$ cat src/rtl/cdm_sweep_pkg.sv
// Shared state encoding and width helpers for the carry-disregard multiplier sweep controller.
package cdm_sweep_pkg;

    typedef enum logic [1:0] {
        IDLE  = 2'd0,
        RUN   = 2'd1,
        DRAIN = 2'd2,
        DONE  = 2'd3
    } state_t;

    localparam int unsigned W_DEFAULT = 8;
    localparam int unsigned SUM_GUARD = 16;

    function automatic int unsigned prod_w(input int unsigned w);
        return 2 * w;
    endfunction

    function automatic int unsigned cnt_w(input int unsigned w);
        return 2 * w + 1;
    endfunction

    function automatic int unsigned sum_w(input int unsigned w);
        return 2 * w + SUM_GUARD;
    endfunction

endpackage

$ cat src/rtl/cdm_err_accum.sv
// Two-stage error accumulator: registers one result/exact pair, then folds |approx - exact| into the metrics.
module cdm_err_accum
    import cdm_sweep_pkg::*;
#(
    parameter int unsigned W = W_DEFAULT
) (
    input  logic                     clk,
    input  logic                     rst,
    input  logic                     clear,
    input  logic                     valid,
    input  logic [2*W-1:0]           approx,
    input  logic [2*W-1:0]           exact,
    input  logic [W-1:0]             a,
    input  logic [W-1:0]             b,
    output logic [2*W:0]             err_count,
    output logic [2*W+SUM_GUARD-1:0] sum_abs_err,
    output logic [2*W-1:0]           max_err,
    output logic [W-1:0]             max_err_a,
    output logic [W-1:0]             max_err_b
);

    localparam int unsigned PW = prod_w(W);
    localparam int unsigned CW = cnt_w(W);
    localparam int unsigned SW = sum_w(W);

    logic [PW-1:0] approx_q;
    logic [PW-1:0] exact_q;
    logic [W-1:0]  a_q;
    logic [W-1:0]  b_q;
    logic          valid_q;
    logic [PW-1:0] err_c;

    // Stage 1: capture one pair per cycle.
    always_ff @(posedge clk or posedge rst) begin
        if (rst) begin
            approx_q <= '0;
            exact_q  <= '0;
            a_q      <= '0;
            b_q      <= '0;
            valid_q  <= 1'b0;
        end else begin
            approx_q <= approx;
            exact_q  <= exact;
            a_q      <= a;
            b_q      <= b;
            valid_q  <= valid & ~clear;
        end
    end

    always_comb begin
        err_c = '0;
        if (approx_q >= exact_q) begin
            err_c = approx_q - exact_q;
        end else begin
            err_c = exact_q - approx_q;
        end
    end

    // Stage 2: strict greater-than keeps the earliest pair on a tie.
    always_ff @(posedge clk or posedge rst) begin
        if (rst) begin
            err_count   <= '0;
            sum_abs_err <= '0;
            max_err     <= '0;
            max_err_a   <= '0;
            max_err_b   <= '0;
        end else if (clear) begin
            err_count   <= '0;
            sum_abs_err <= '0;
            max_err     <= '0;
            max_err_a   <= '0;
            max_err_b   <= '0;
        end else if (valid_q) begin
            if (err_c != '0) begin
                err_count <= err_count + CW'(1);
            end
            sum_abs_err <= sum_abs_err + SW'(err_c);
            if (err_c > max_err) begin
                max_err   <= err_c;
                max_err_a <= a_q;
                max_err_b <= b_q;
            end
        end
    end

endmodule

$ cat src/rtl/cdm_sweep_ctrl.sv
// Sweeps an attached WxW multiplier over every operand pair and accumulates error metrics against the exact product.
module cdm_sweep_ctrl
    import cdm_sweep_pkg::*;
#(
    parameter int unsigned W = W_DEFAULT
) (
    input  logic                     clk,
    input  logic                     rst,
    input  logic                     start,
    output logic [W-1:0]             mul_a,
    output logic [W-1:0]             mul_b,
    input  logic [2*W-1:0]           mul_r,
    output logic                     busy,
    output logic                     done,
    output logic [2*W:0]             err_count,
    output logic [2*W+SUM_GUARD-1:0] sum_abs_err,
    output logic [2*W-1:0]           max_err,
    output logic [W-1:0]             max_err_a,
    output logic [W-1:0]             max_err_b
);

    localparam int unsigned PW = prod_w(W);

    state_t        state_q;
    state_t        state_d;
    logic          accept_c;
    logic          last_pair_c;
    logic [PW-1:0] exact_c;

    assign last_pair_c = &{mul_a, mul_b};
    assign exact_c     = PW'(mul_a) * PW'(mul_b);

    always_ff @(posedge clk or posedge rst) begin
        if (rst) begin
            state_q <= IDLE;
            busy    <= 1'b0;
            done    <= 1'b0;
        end else begin
            state_q <= state_d;
            busy    <= (state_d == RUN) || (state_d == DRAIN);
            done    <= (state_d == DONE);
        end
    end

    always_comb begin
        state_d  = state_q;
        accept_c = 1'b0;
        case (state_q)
            IDLE, DONE: begin
                if (start) begin
                    state_d  = RUN;
                    accept_c = 1'b1;
                end
            end
            RUN: begin
                if (last_pair_c) begin
                    state_d = DRAIN;
                end
            end
            DRAIN: state_d = DONE;
            default: state_d = IDLE;
        endcase
    end

    // Pair counter: b is the low half, so it wraps into a; holds on the final pair.
    always_ff @(posedge clk or posedge rst) begin
        if (rst) begin
            mul_a <= '0;
            mul_b <= '0;
        end else if (accept_c) begin
            mul_a <= '0;
            mul_b <= '0;
        end else if ((state_q == RUN) && !last_pair_c) begin
            {mul_a, mul_b} <= {mul_a, mul_b} + PW'(1);
        end
    end

    cdm_err_accum #(
        .W (W)
    ) u_accum (
        .clk         (clk),
        .rst         (rst),
        .clear       (accept_c),
        .valid       (state_q == RUN),
        .approx      (mul_r),
        .exact       (exact_c),
        .a           (mul_a),
        .b           (mul_b),
        .err_count   (err_count),
        .sum_abs_err (sum_abs_err),
        .max_err     (max_err),
        .max_err_a   (max_err_a),
        .max_err_b   (max_err_b)
    );

endmodule

$ cat config.mk
export PLATFORM = ihp-sg13g2
export DESIGN_NAME = cdm_sweep_ctrl
export DESIGN_NICKNAME = d
export VERILOG_FILES = /design/src/rtl/cdm_sweep_pkg.sv /design/src/rtl/cdm_err_accum.sv /design/src/rtl/cdm_sweep_ctrl.sv
export SDC_FILE = /design/constraint.sdc
export NUM_CORES = 1
export LEC_CHECK = 0
export ABC_CLOCK_PERIOD_IN_PS = 5300
export CORE_UTILIZATION = 42
export CTS_CLUSTER_SIZE = 6
export DETAILED_ROUTE_END_ITERATION = 8
export DONT_BUFFER_PORTS = 1
export PLACE_DENSITY = 0.62
export SETUP_SLACK_MARGIN = 0.2
export SYNTH_ARGS = -nofsm -noshare
export SYNTH_HDL_FRONTEND = slang
export SYNTH_HIERARCHICAL = 1
export SYNTH_SLANG_ARGS = --single-unit
$ cat constraint.sdc
create_clock -name clk -period 5.3 [get_ports clk]
set_clock_uncertainty 0.2 [all_clocks]
set_input_delay 0.265 -clock clk [delete_from_list [all_inputs] [get_ports clk]]
set_output_delay 0.265 -clock clk [all_outputs]
set_load 0.03 [all_outputs]
=== Word level (Yosys, flattened, before mapping) ===
Cells that the tools add are included.

* $lt $le $gt $ge: 2
* Shift-type cells: 0
* $add $sub $neg: 5
* Div/mod/pow operators: 0
* Eq/ne operators: 6
* Reduce and logical (&&, ||, !) cells: 13
* Multiply operators: 1
* Bitwise logic cells: 2
* Multiplexer cells: 24

{| class="wikitable"
|+ Operator list
! cell !! count
|-
| $mux 8 || 10
|-
| $mux 16 || 4
|-
| $mux 32 || 2
|-
| $mux 17 || 3
|-
| $add 32x16->32 || 1
|-
| $sub 16x16->16 || 2
|-
| $add 17x1->17 const B || 1
|-
| $add 16x1->16 const B || 1
|-
| $ge 16x16->1 || 1
|-
| $gt 16x16->1 || 1
|-
| $mul 8x8->16 || 1
|-
| $reduce_and 16->1 || 1
|-
| $reduce_bool 16->1 || 1
|-
| $eq 2x2->1 const B || 4
|-
| $reduce_bool 2->1 || 4
|-
| $pmux 2 s3 || 1
|-
| $eq 2x1->1 const B || 2
|-
| $mux 2 || 2
|-
| $reduce_and 2->1 || 2
|-
| $logic_not 2->1 || 1
|-
| $mux 1 || 2
|-
| $reduce_or 2->1 || 1
|-
| $and 1x1->1 || 1
|-
| $logic_and 1x1->1 || 1
|-
| 3 further kinds || 3
|}

* Memory bits (read-only): 0
* Memory bits (writable): 0
* Memories: 0
* Output and inout port bits: 99
* Bits in latches: 0
* Input bits: 19
* Register bits: 150

=== Logic depth before layout (Yosys ltp) ===
Gate-level depths: netlist of the first run.

* Depth after elaboration: 6
* Mapped depth: 26

=== By module ===
The synthesis of the first run kept the hierarchy.

{| class="wikitable"
|+ By module, submodules not included
! module !! area each (µm²) !! cells an instance !! instances !! sequential area each (µm²)
|-
| cdm_err_accum || 15,026.5 || 981 || 1 || 6,368.5
|-
| cdm_sweep_ctrl || 6,589.5 || 586 || 1 || 979.8
|}

=== Worst setup path after synthesis of the first run ===
Ideal clock, no wire load.

* Path type: register to register
* Start point: register u_accum.approx_q[8]
* End point: register u_accum.sum_abs_err[18]
* Data arrival time: 3.250 ns
* Data required time: 4.982 ns
* Path slack: 1.732 ns
* Cell stages (with the launch flop): 23
* Clock period less this slack: 3.568 ns
* Cells stage by stage: dfrbpq_1 -> buf_8 -> nor2b_1 -> a221oi_1 -> a221oi_1 -> or4_1 -> buf_4 -> nor3_2 -> mux2_1 -> xnor2_1 -> a221oi_1 -> a22oi_1 -> and3_1 -> buf_8 -> nand4_1 -> nand4_1 -> a21oi_2 -> nor3_2 -> nor4_1 -> nor4_2 -> buf_8 -> a21oi_2 -> mux2_1

* Cells in the longest elaborated chain, start to end: 5
* Elaborated cells on any way between the ends: 7
* Classes of those cells: add/sub: 3; order compare: 1; mux: 3

{| class="wikitable"
|+ Ends and longest elaborated chain
! item !! line !! source
|-
| from (decl) || cdm_err_accum.sv:26 || <nowiki>logic [PW-1:0] approx_q;</nowiki>
|-
| from (signal assigned) || cdm_err_accum.sv:42 || <nowiki>approx_q <= approx;</nowiki>
|-
| $sub 16x16->16, or another cell as far along || cdm_err_accum.sv:55 || <nowiki>err_c = exact_q - approx_q;</nowiki>
|-
| $mux 16 * || cdm_err_accum.sv:52 || <nowiki>if (approx_q >= exact_q) begin</nowiki>
|-
| $add 32x16->32 * || cdm_err_accum.sv:77 || <nowiki>sum_abs_err <= sum_abs_err + SW'(err_c);</nowiki>
|-
| $mux 32 * || cdm_err_accum.sv:73 || <nowiki>end else if (valid_q) begin</nowiki>
|-
| $mux 32 * || cdm_err_accum.sv:67 || <nowiki>end else if (clear) begin</nowiki>
|-
| to (signal assigned) || cdm_err_accum.sv:77 ||
|-
| to (decl) || cdm_err_accum.sv:16 || <nowiki>output logic [2*W+SUM_GUARD-1:0] sum_abs_err,</nowiki>
|}

Mark *: on every way between the ends. The rest lies on a longest branch, timed or not. The select of a mux whose other input is x is not followed.
A chain may end at the register's enable or synchronous reset.

=== Final worst setup path of the first run ===
* Start point: register u_accum.approx_q[8]
* End point: register u_accum.sum_abs_err[20]

The elaborated chain is that of the path after synthesis.

==> summary.md, run 1 <==
| Metric | Value |
|---|---|
| Pre-antenna DRT Iters | `4` |
| DP Wirelength | `about 35 mm` |
| Largest net degree at the start of global routing | `17` |
| Via count | `10730` |
| Nets | `1658` |
| Die Span Y | `about 260 um` |
| Max transition margin | `78.19%` |
| Fraction of layout cells with a size suffix above 1 | `4.250%` |
| TNS Setup | `0 ns` |
| Seq/Total Area, Yosys | `33.99%` |
| Worst skew pair latency | `0.37 ns` |
| CTS Buffer Depth | `3` |
| Well tap count | `0` |
| Max Slew Vio Count | `0` |
| Worst-margin pin slew | `0.5468 ns` |
| Core box area | `50530 um2` |
| CTS sink cnt | `150` |
| Global route overflow | `0` |
| GRT Total Usage | `8.291%` |
| CP Max Fanout | `8` |
| Root Buffer | `buf_8` |
| Worst vdd ir | `17390 uV` |
| Leak | `1824 nW` |
| Die area | `68570 um2` |
| First-pass GRT wire length | `68.50 mm` |
| Initial antenna violation count | `0` |
| Commonest cells after routing, fill and taps aside | `nand2_1, nor2_1, dfrbpq_1, o21ai_1, xnor2_1` |
| Vias in the first global route | `10490` |
| Max-fanout violation count | `1` |
| Yosys cell types | `35` |
| Initial Utilization | `42.78%` |
| Num CTS Buffers | `49` |
| Place WS | `0.8735 ns` |
| Crit-path cells | `buf_1, xor2_1, nor4_1, nand4_1, a21oi_2, or3_1, buf_1, mux4_1, and4_1, nor4_1, o21ai_1, a21o_1, nand4_1, nand4_1, a21oi_2, nor3_2, nor4_1, nor4_2, buf_1, a21oi_2, mux2_1` |
| Port Buf Inserts | `0` |
| Yosys warning total | `4` |
| Crit path buffers/inverters | `3` |
| Period utilization | `84.92%` |
| Cells after Synth | `~1600` |
| WP data arrival | `4.55 ns` |
| Post-place instance area | `around 21000 um2` |
| Crit path kind | `flip-flop to flip-flop` |
| Final non-filler cell area | `23240 um2` |
| HP Class | `input pin to flip-flop` |
| Clock Pin Slew Worst Setup and Hold Paths | `0.03 ns` |
| Tmin final | `~4.5 ns` |
| CP startpoint kind | `flip-flop` |
| # DRC | `0` |
| Avg Vias per Cell | `6.514` |
| Fillers | `3066` |
| Most common cell after layout, fill and taps aside | `nand2_1` |
| CTS tree | `built` |
| Critical Path RT | `5.35 ns` |
| Max Fclk | `222.2 MHz` |
| Run status | `complete, but fails checks` |
| Avg Cell Area, Syn | `around 14 um2` |
| Final Worst Setup Slack | `0.7994 ns` |
| Synthesized area | `roughly 22000 um2` |
| Yosys reg bits | `150` |
| Crit-path max cell delay | `0.38 ns` |
| RSZ-0062 raised after global routing | `false` |
| Final setup violation count | `0` |
| Drt initial violations | `627` |
| P per Cell Area | `285.9 nW/um2` |
| Area delta synth->final | `7.495%` |
| Crit. End Element | `flip-flop` |
| Total Wirelength | `43.74 mm` |
| Mapped Nets | `1586` |
| Max Cap Viol | `0` |
| CP delay by family, top | `simple AND/OR/NAND/NOR gates` |
| Die X | `roughly 260 um` |
| Wire per inst | `26.56 um` |
| Final RePlAce weighted congestion | `0.5253` |
| Final count of hold timing violations | `0` |
| ANT cells | `0` |
| Std-Cell Rows | `59` |
| Ports | `118` |
| H-tree Lvls | `5` |
| Final ANT Viol Nets | `0` |
| Failing checks | `max-fanout violations` |
| CP max stage cell | `nor4_1` |
==> per-layer routing <==
metal / wire [um] / global-route usage (%)
Metal2: 24010 / 21.01
Metal3: 18700 / 12.85
Metal4: 1042 / 0.1445
Metal5: 0 / 0
==> power by group <==
group	switching, mW	total, mW	internal, mW
clock	0.418	1.32	0.900
combinational	1.54	2.79	1.25
sequential	0.487	2.54	2.05
==> kinds of logic (layout without fill, tap and decap cells) <==
group | after synthesis | after routing | share of synthesized area (%)
mux | 65 | 65 | 5.548
compound gates | 280 | 280 | 13.26
simple gates | 748 | 748 | 30.38
buf+inv | 166 | 246 | 6.211
flops | 150 | 150 | 33.99
xor+xnor | 158 | 158 | 10.61
==> synth_stat cells <==
library cell,number,area (um2)
and2_1,47,426.4
and3_2,1,12.70
nand2_1,164,1190
buf_2,19,172.4
or4_1,8,116.1
a221oi_1,25,362.9
o21ai_1,112,1016
nor4_1,18,196.0
or3_1,11,139.7
xnor2_1,108,1568
buf_8,9,212.3
and4_1,6,87.09
nor4_2,1,21.77
a21oi_1,85,771.1
nor2b_1,97,880.0
nor2_1,160,1161
nand3b_1,13,165.1
a21o_1,27,342.9
or2_1,30,272.2
and3_1,15,190.5
inv_1,64,348.4
a21oi_2,10,145.2
nand4_1,35,381.0
nor3_2,4,65.32
buf_1,64,464.5
nand2b_1,53,480.8
mux4_1,1,38.10
nand3_1,46,417.3
a22oi_1,21,227.8
buf_4,10,145.2
dfrbpq_1,150,7348
nor3_1,34,308.4
xor2_1,50,725.8
mux2_1,64,1161
nand2_2,5,54.43
==> per-stage QoR <==
step / instances / hold WS, ns / util, % / total power [mW]
global placement: 1570 / 0.09761 / 42.32 / 5.263
global route: 1647 / 0.05542 / 45.99 / 7.075
detailed placement: 1570 / 0.09742 / 42.32 / 5.314
floorplan: 1567 / 0.08965 / - / 4.808
finish: 1647 / 0.07618 / 45.99 / 6.643
CTS: 1647 / 0.05843 / 45.99 / 6.659
==> path summary, 6_finish.rpt <==
check | slack [ns] | end | depth (start not counted) | from
min in group asynchronous | 0.33 | u_accum/max_err_b[0] | 2 | rst
min | 0.08 | u_accum/max_err_b[5] | 3 | start
min reg2reg | 0.11 | u_accum/a_q[7] | 0 | mul_a[7]
max | 0.80 | u_accum/sum_abs_err[20] | 21 | u_accum/approx_q[8]
max in group asynchronous | 3.31 | u_accum/max_err_a[7] | 7 | rst
max reg2reg | 0.80 | u_accum/sum_abs_err[20] | 21 | u_accum/approx_q[8]
==> final cells by class <==
cell class | instances | area [um2] | share of cell area, %
inverter | 64 | 348.4 | 1.499
clock buffer | 49 | 1504 | 6.473
sequential | 150 | 7348 | 31.62
timing repair buffer | 123 | 1056 | 4.544
multi-input combinational | 1251 | 12930 | 55.63
clock inverter | 10 | 54.43 | 0.2342
==> worst min-delay path, cell delays in order <==
cell and delay [ns]:
and3_1 0.14, nor2b_1 0.09, mux2_1 0.09
==> registers in the layout, indices dropped and copies added, names as in the netlist, 16 cells and up <==
register / count
u_accum/err_count: 17
u_accum/sum_abs_err: 32
u_accum/max_err: 16
u_accum/approx_q: 16
u_accum/exact_q: 16
==> timing repair <==
item / in CTS / in global routing
hold endpoints to repair: 29 / 0
hold buffers: 18 / 0
setup buffers: 0 / 0
gates resized for setup: 0 / 0
Note: power is estimated with default switching activity, not from simulation.
==> run 2, diff against run 1 <==
Settings changed: ABC_CLOCK_PERIOD_IN_PS 5300 to 4150.
Clock period 5.3 ns to 4.15 ns, I/O delays scaled along.
==> summary.md, run 2 (synthesis gave the netlist of run 1 again) <==
| Metric | Value |
|---|---|
| Run status | `complete, but fails checks (unchanged)` |
| Failing checks | `max-fanout violations (unchanged)` |
| Largest register FFs | `32 (unchanged)` |
| Die area | `68570 um2 (unchanged)` |
| ANT cells | `0 (unchanged)` |
| DP Wirelength | `34.76 mm (was 34.53 mm)` |
| Avg Vias per Cell | `6.529 (was 6.514)` |
| Root Buffer | `buf_8 (unchanged)` |
| CP startpoint kind | `flip-flop (unchanged)` |
| HP Class | `input pin to asynchronous set/reset pin (was input pin to flip-flop)` |
| Fraction of layout cells with a size suffix above 1 | `5.889% (was 4.250%)` |
| Die Span Y | `261.9 um (unchanged)` |
| Final ANT Viol Nets | `0 (unchanged)` |
| Commonest cells after routing, fill and taps aside | `nand2_1, nor2_1, dfrbpq_1, buf_1, o21ai_1 (was nand2_1, nor2_1, dfrbpq_1, o21ai_1, xnor2_1)` |
| WP data arrival | `3.84 ns (was 4.55 ns)` |
| Vias in the first global route | `10530 (was 10490)` |
| RSZ-0062 raised after global routing | `false (unchanged)` |
| Max transition margin | `81.74% (was 78.19%)` |
| TNS Setup | `0 ns (unchanged)` |
| Final RePlAce weighted congestion | `0.5182 (was 0.5253)` |
| Max Slew Vio Count | `0 (unchanged)` |
| Crit. End Element | `flip-flop (unchanged)` |
| Wire per inst | `26.54 um (was 26.56 um)` |
| Global route overflow | `0 (unchanged)` |
| P per Cell Area | `365.4 nW/um2 (was 285.9 nW/um2)` |
| Pre-antenna DRT Iters | `5 (was 4)` |
| Largest net degree at the start of global routing | `17 (unchanged)` |
| Area delta synth->final | `9.401% (was 7.495%)` |
| Via count | `10980 (was 10730)` |
| Most flop-heavy register | `u_accum/sum_abs_err (unchanged)` |
| Ports | `118 (unchanged)` |
| Worst skew pair latency | `0.37 ns (about the same)` |
| # DRC | `0 (unchanged)` |
| Drt initial violations | `631 (was 627)` |
| CP Max Fanout | `7 (was 8)` |
| CTS sink cnt | `150 (unchanged)` |
| Tmin final | `3.784 ns (was 4.501 ns)` |
| Total Wirelength | `44.62 mm (was 43.74 mm)` |
| Worst vdd ir | `4371 uV (was 17390 uV)` |
| Well tap count | `0 (unchanged)` |
| Top Registers | `u_accum/sum_abs_err: 32 flops, u_accum/err_count: 17 flops (unchanged)` |
| Final count of hold timing violations | `0 (unchanged)` |
| Worst-margin pin slew | `0.4579 ns (was 0.5468 ns)` |
| Wl on Metal2 | `24.27 mm (was 24.01 mm)` |
| Clock Pin Slew Worst Setup and Hold Paths | `0.03 ns (about the same)` |
| Num CTS Buffers | `49 (unchanged)` |
| CTS tree | `built (unchanged)` |
| Initial Utilization | `42.78% (unchanged)` |
| Port Buf Inserts | `0 (unchanged)` |
| GRT Total Usage | `8.457% (was 8.291%)` |
| Critical Path RT | `4.20 ns (was 5.35 ns)` |
| Die X | `261.9 um (unchanged)` |
| First-pass GRT wire length | `69.54 mm (was 68.50 mm)` |
| Crit path kind | `flip-flop to flip-flop (unchanged)` |
| CTS Buffer Depth | `3 (unchanged)` |
| Max Fclk | `264.2 MHz (was 222.2 MHz)` |
| WL Metal3 | `18.87 mm (was 18.70 mm)` |
| Tot Pwr | `8.641 mW (was 6.643 mW)` |
| Leak | `1796 nW (was 1824 nW)` |
| Std-Cell Rows | `59 (unchanged)` |
| Core box area | `50530 um2 (unchanged)` |
| DR top layer | `Metal4 (unchanged)` |
| Metal4 wire len | `1.484 mm (was 1.042 mm)` |
| H-tree Lvls | `5 (unchanged)` |
| Most common cell after layout, fill and taps aside | `nand2_1 (unchanged)` |
| Max Cap Viol | `0 (unchanged)` |
| Final setup violation count | `0 (unchanged)` |
| Initial antenna violation count | `0 (unchanged)` |
| Nets | `1692 (was 1658)` |
| Period utilization | `91.19% (was 84.92%)` |
| Max-fanout violation count | `1 (unchanged)` |
[run 2: changes by cell type in the layout (fill, tap and decap cells not counted), moves of 2 or more]
cell	before	now
buf_1	105	120
buf_2	0	12
buf_4	0	3
buf_8	33	36
nor2b_1	97	94
nor2b_2	0	3
nor4_1	18	15
nor4_2	1	4
a21oi_1	85	83
a21oi_2	10	12
[run 2: timing repair]
action / CTS / global route
gates cloned: 0 / 0
setup endpoints to repair: 43 / 50
gates resized for setup: 1 / 20
setup buffers: 7 / 16
hold buffers: 18 / 1
endpoints found under the hold margin: 28 / 1
pin swaps: 4 / 12
[run 2: final timing paths]
check / startpoint / to / depth (start not counted) / slack (ns)
max: u_accum/approx_q[12] / u_accum/sum_abs_err[27] / 22 / 0.37
min: rst / u_accum/err_count[5] / 1 / 0.01
max reg2reg: u_accum/approx_q[12] / u_accum/sum_abs_err[27] / 22 / 0.37
min reg2reg: mul_a[7] / u_accum/a_q[7] / 0 / 0.10
max in group asynchronous: rst / u_accum/approx_q[0] / 5 / 2.80
min in group clk: mul_r[0] / u_accum/approx_q[0] / 1 / 0.03
[run 2: area by class of cell]
type                       instances  area [um2]
clock inverter                    10       54.43
inverter                          64       348.4
timing repair buffer             157        1404
sequential                       150        7348
clock buffer                      49        1504
multi-input combinational       1251       12990
fill                            3075       26880
[run 2: report_power, final]
group	internal (mW)	switching, mW
sequential	2.62	0.619
combinational	1.69	2.02
clock	1.15	0.538
total	5.46	3.18
[run 2: worst max-delay path: stages, from the launching register on]
cell and delay (ns):
dfrbpq_1 0.24, xnor2_1 0.21, and4_1 0.24, nand4_1 0.19
a21oi_2 0.16, nor3_2 0.09, buf_1 0.09, buf_1 0.08
and3_1 0.08, or4_1 0.23, nor4_2 0.24, o21ai_1 0.11
a21o_1 0.19, nand4_1 0.10, nand4_1 0.18, a21oi_2 0.16
nor3_2 0.10, nor4_1 0.21, nor4_2 0.09, buf_2 0.11
buf_2 0.11, a21oi_1 0.09, mux2_1 0.17
[run 2: through the flow]
| step | std cells | area, um2 | hold WS [ns] | worst slack (ns) | utilization (%) |
|---|---|---|---|---|---|
| 2_1_floorplan | 1567 | 21620 | 0.03973 | 0.5816 | - |
| 3_3_place_gp | 1580 | 21480 | 0.04007 | 0.1676 | 42.50 |
| 3_5_place_dp | 1580 | 21480 | 0.03989 | 0.01595 | 42.50 |
| 4_1_cts | 1664 | 23410 | 0.001332 | 0.2197 | 46.33 |
| 5_1_grt | 1681 | 23650 | 0.001955 | 0.1975 | 46.80 |
| 6_report | 1681 | 23650 | 0.01292 | 0.3656 | 46.80 |
[run 2: layer usage]
metal / vias to the layer above / track usage (%)
Metal5: - / 0
Metal4: 0 / 0.03768
Metal3: 266 / 12.92
Metal2: 5077 / 21.77
Metal1: 5633 / -
==> run 3, diff against run 2 <==
==> constraint.sdc (replaced) <==
create_clock -name clk -period 4.15 [get_ports clk]
set_clock_uncertainty 0.2 [all_clocks]
set_input_delay 0.415 -clock clk [delete_from_list [all_inputs] [get_ports clk]]
set_output_delay 0.415 -clock clk [all_outputs]
set_load 0.03 [all_outputs]
==> summary.md, run 3 (synthesis gave the netlist of run 1 again) <==
| Metric | Value |
|---|---|
| HP Class | `input pin to flip-flop (was input pin to asynchronous set/reset pin)` |
| Vias in the first global route | `10450 (was 10530)` |
| Crit path buffers/inverters | `3 (was 4)` |
| GRT Total Usage | `8.365% (was 8.457%)` |
| Crit-path cells | `nor2b_1, a221oi_1, a221oi_1, or4_1, buf_2, or3_2, mux4_1, and4_1, nor4_2, a22oi_1, and3_2, nand4_1, nand4_1, a21oi_2, nor3_2, nor4_1, nor4_2, buf_2, buf_2, a21oi_2, mux2_1 (was xnor2_1, and4_1, nand4_1, a21oi_2, nor3_2, buf_1, buf_1, and3_1, or4_1, nor4_2, o21ai_1, a21o_1, nand4_1, nand4_1, a21oi_2, nor3_2, nor4_1, nor4_2, buf_2, buf_2, a21oi_1, mux2_1)` |
| CTS sink cnt | `150 (unchanged)` |
| Clock Power Share | `19.3% (was 19.6%)` |
| CTS tree | `built (unchanged)` |
| CP delay by family, top | `simple AND/OR/NAND/NOR gates (unchanged)` |
| Root Buffer | `buf_8 (unchanged)` |
| Initial antenna violation count | `0 (unchanged)` |
| Final count of hold timing violations | `0 (unchanged)` |
| # DRC | `0 (unchanged)` |
| WP data arrival | `3.83 ns (was 3.84 ns)` |
| Footprint of the multi-input gates | `13040 um2 (was 12990 um2)` |
| Final RePlAce weighted congestion | `0.5164 (was 0.5182)` |
| P per Cell Area | `365.1 nW/um2 (was 365.4 nW/um2)` |
| Wire per inst | `26.21 um (was 26.54 um)` |
| Well tap count | `0 (unchanged)` |
| Die area | `68570 um2 (unchanged)` |
| Final Worst Setup Slack | `0.3744 ns (was 0.3656 ns)` |
| Reg2Reg Depth | `21 (was 22)` |
| CP Max Fanout | `8 (was 7)` |
| ANT cells | `0 (unchanged)` |
| Most flop-heavy register | `u_accum/sum_abs_err (unchanged)` |
| Failing checks | `max-fanout violations (unchanged)` |
| Std-Cell Rows | `59 (unchanged)` |
| DP Wirelength | `34.94 mm (was 34.76 mm)` |
| Period utilization | `90.98% (was 91.19%)` |
| Max Cap Viol | `0 (unchanged)` |
| Final ANT Viol Nets | `0 (unchanged)` |
| Part of the power in registers | `37.4% (was 37.5%)` |
| Num CTS Buffers | `49 (unchanged)` |
| Min-Delay Endpoint | `busy` |
| Metal4 wire len | `1.303 mm (was 1.484 mm)` |
| Core box area | `50530 um2 (unchanged)` |
| Largest register FFs | `32 (unchanged)` |
| Avg Vias per Cell | `6.436 (was 6.529)` |
| Leak | `1794 nW (was 1796 nW)` |
| Max Fclk | `264.9 MHz (was 264.2 MHz)` |
| Tmin final | `3.776 ns (was 3.784 ns)` |
| Worst skew pair latency | `0.37 ns (about the same)` |
| Hold Path Depth | `3` |
| Commonest cells after routing, fill and taps aside | `nand2_1, nor2_1, dfrbpq_1, buf_1, o21ai_1 (unchanged)` |
| Min-delay src | `start` |
| R2r endpoint | `u_accum/sum_abs_err[18] (was u_accum/sum_abs_err[27])` |
| Critical Path RT | `4.20 ns (about the same)` |
| Worst-margin pin slew | `0.4092 ns (was 0.4579 ns)` |
| First-pass GRT wire length | `68.89 mm (was 69.54 mm)` |
| CTS Buffer Depth | `3 (unchanged)` |
| R2r setup slk | `0.37 ns (about the same)` |
| Clock Pin Slew Worst Setup and Hold Paths | `0.03 ns (about the same)` |
| CP max stage cell | `mux4_1 (was dfrbpq_1)` |
| RSZ-0062 raised after global routing | `true (was false)` |
| H-tree Lvls | `5 (unchanged)` |
| Wl on Metal2 | `24.72 mm (was 24.27 mm)` |
| Max-fanout violation count | `1 (unchanged)` |
| Total Wirelength | `44.32 mm (was 44.62 mm)` |
| Ports | `118 (unchanged)` |
| Switching Share | `36.81% (was 36.80%)` |
| Max transition margin | `83.68% (was 81.74%)` |
| Area delta synth->final | `9.644% (was 9.401%)` |
| Most common cell after layout, fill and taps aside | `nand2_1 (unchanged)` |
| Fillers | `3065 (was 3075)` |
| Crit. End Element | `flip-flop (unchanged)` |
| Top Registers | `u_accum/sum_abs_err: 32 flops, u_accum/err_count: 17 flops (unchanged)` |
| Worst vdd ir | `26340 uV (was 4371 uV)` |
| Nets | `1702 (was 1692)` |
| Drt initial violations | `635 (was 631)` |
| Crit-path most repeated cell | `buf_2 (was nand4_1)` |
| Worst r2r src | `u_accum/approx_q[8] (was u_accum/approx_q[12])` |
| Via count | `10880 (was 10980)` |
| Fraction of layout cells with a size suffix above 1 | `6.091% (was 5.889%)` |
| Final setup violation count | `0 (unchanged)` |
| Reg area | `7348 um2 (unchanged)` |
| CP startpoint kind | `flip-flop (unchanged)` |
| Max Slew Vio Count | `0 (unchanged)` |
| Global route overflow | `0 (unchanged)` |
| Comb pwr share | `43.3% (was 43.0%)` |
| Run status | `complete, but fails checks (unchanged)` |
| Levels on crit path | `21 (was 22)` |
| Cell internal pwr | `5.466 mW (was 5.459 mW)` |
| Pre-antenna DRT Iters | `4 (was 5)` |
| Largest net degree at the start of global routing | `17 (unchanged)` |
| Initial Utilization | `42.78% (unchanged)` |
| WL Metal3 | `18.29 mm (was 18.87 mm)` |
| TNS Setup | `0 ns (unchanged)` |
| Port Buf Inserts | `0 (unchanged)` |
| NetSw | `3.185 mW (was 3.180 mW)` |
| Crit path kind | `flip-flop to flip-flop (unchanged)` |
| Crit-path max cell delay | `0.26 ns (was 0.24 ns)` |
| Die Span Y | `261.9 um (unchanged)` |
| Place WS | `0.1391 ns (was 0.01595 ns)` |
| DR top layer | `Metal5 (was Metal4)` |
| Die X | `261.9 um (unchanged)` |
run 3: layer usage:
layer,vias up,track usage [%]
Metal1,5659,-
Metal2,4956,22.09
Metal3,266,12.37
Metal4,2,0
Metal5,-,0
run 3: how the worst max path moves through the flow:
stage          slack, ns                      end                 from
6_report            0.37  u_accum/sum_abs_err[18]  u_accum/approx_q[8]
5_1_grt             0.15  u_accum/sum_abs_err[18]   u_accum/exact_q[1]
4_1_cts             0.21     u_accum/max_err_b[0]  u_accum/exact_q[10]
3_5_place_dp        0.14  u_accum/sum_abs_err[18]  u_accum/exact_q[10]
3_3_place_gp        0.22     u_accum/max_err_b[0]  u_accum/approx_q[8]
2_1_floorplan       0.58  u_accum/sum_abs_err[18]  u_accum/approx_q[8]
run 3: tightest hold or removal path, cell delays in order:
cell	delay [ns]
nor2b_1	0.06
a21oi_1	0.07
inv_1	0.05
run 3: layout make-up:
type                            count  area share, %
Clock inverter                     10         0.2297
Inverter                           64          1.470
Timing Repair Buffer              167          5.948
Clock buffer                       49          6.346
Multi-Input combinational cell   1251          55.00
Sequential cell                   150          31.00
run 3: power by group through the flow:
| stage | registers (mW) | clock network [mW] | logic, mW |
|---|---|---|---|
| floorplan | 3.10 | 0 | 3.04 |
| global placement | 3.27 | 0 | 3.51 |
| detailed placement | 3.27 | 0 | 3.56 |
| CTS | 3.26 | 1.69 | 3.60 |
| global route | 3.30 | 1.76 | 4.13 |
| finish | 3.23 | 1.67 | 3.75 |
run 3: through the flow:
stage,power (mW),util (%),hold slack (ns),cells,area (um2)
floorplan,6.140,-,0.08965,1567,21620
global placement,6.777,42.55,0.1168,1584,21500
detailed placement,6.831,42.55,0.1044,1584,21500
CTS,8.543,46.22,0.02724,1661,23350
global route,9.194,46.91,0.03870,1691,23700
finish,8.653,46.91,0.05824,1691,23700
run 3: what timing repair did:
action | 4_1_cts | 5_1_grt
setup buffers | 1 | 30
pin swaps | 1 | 17
hold buffers | 17 | 0
endpoints found under the hold margin | 18 | 0
setup endpoints to repair | 29 | 50
gates resized for setup | 2 | 23
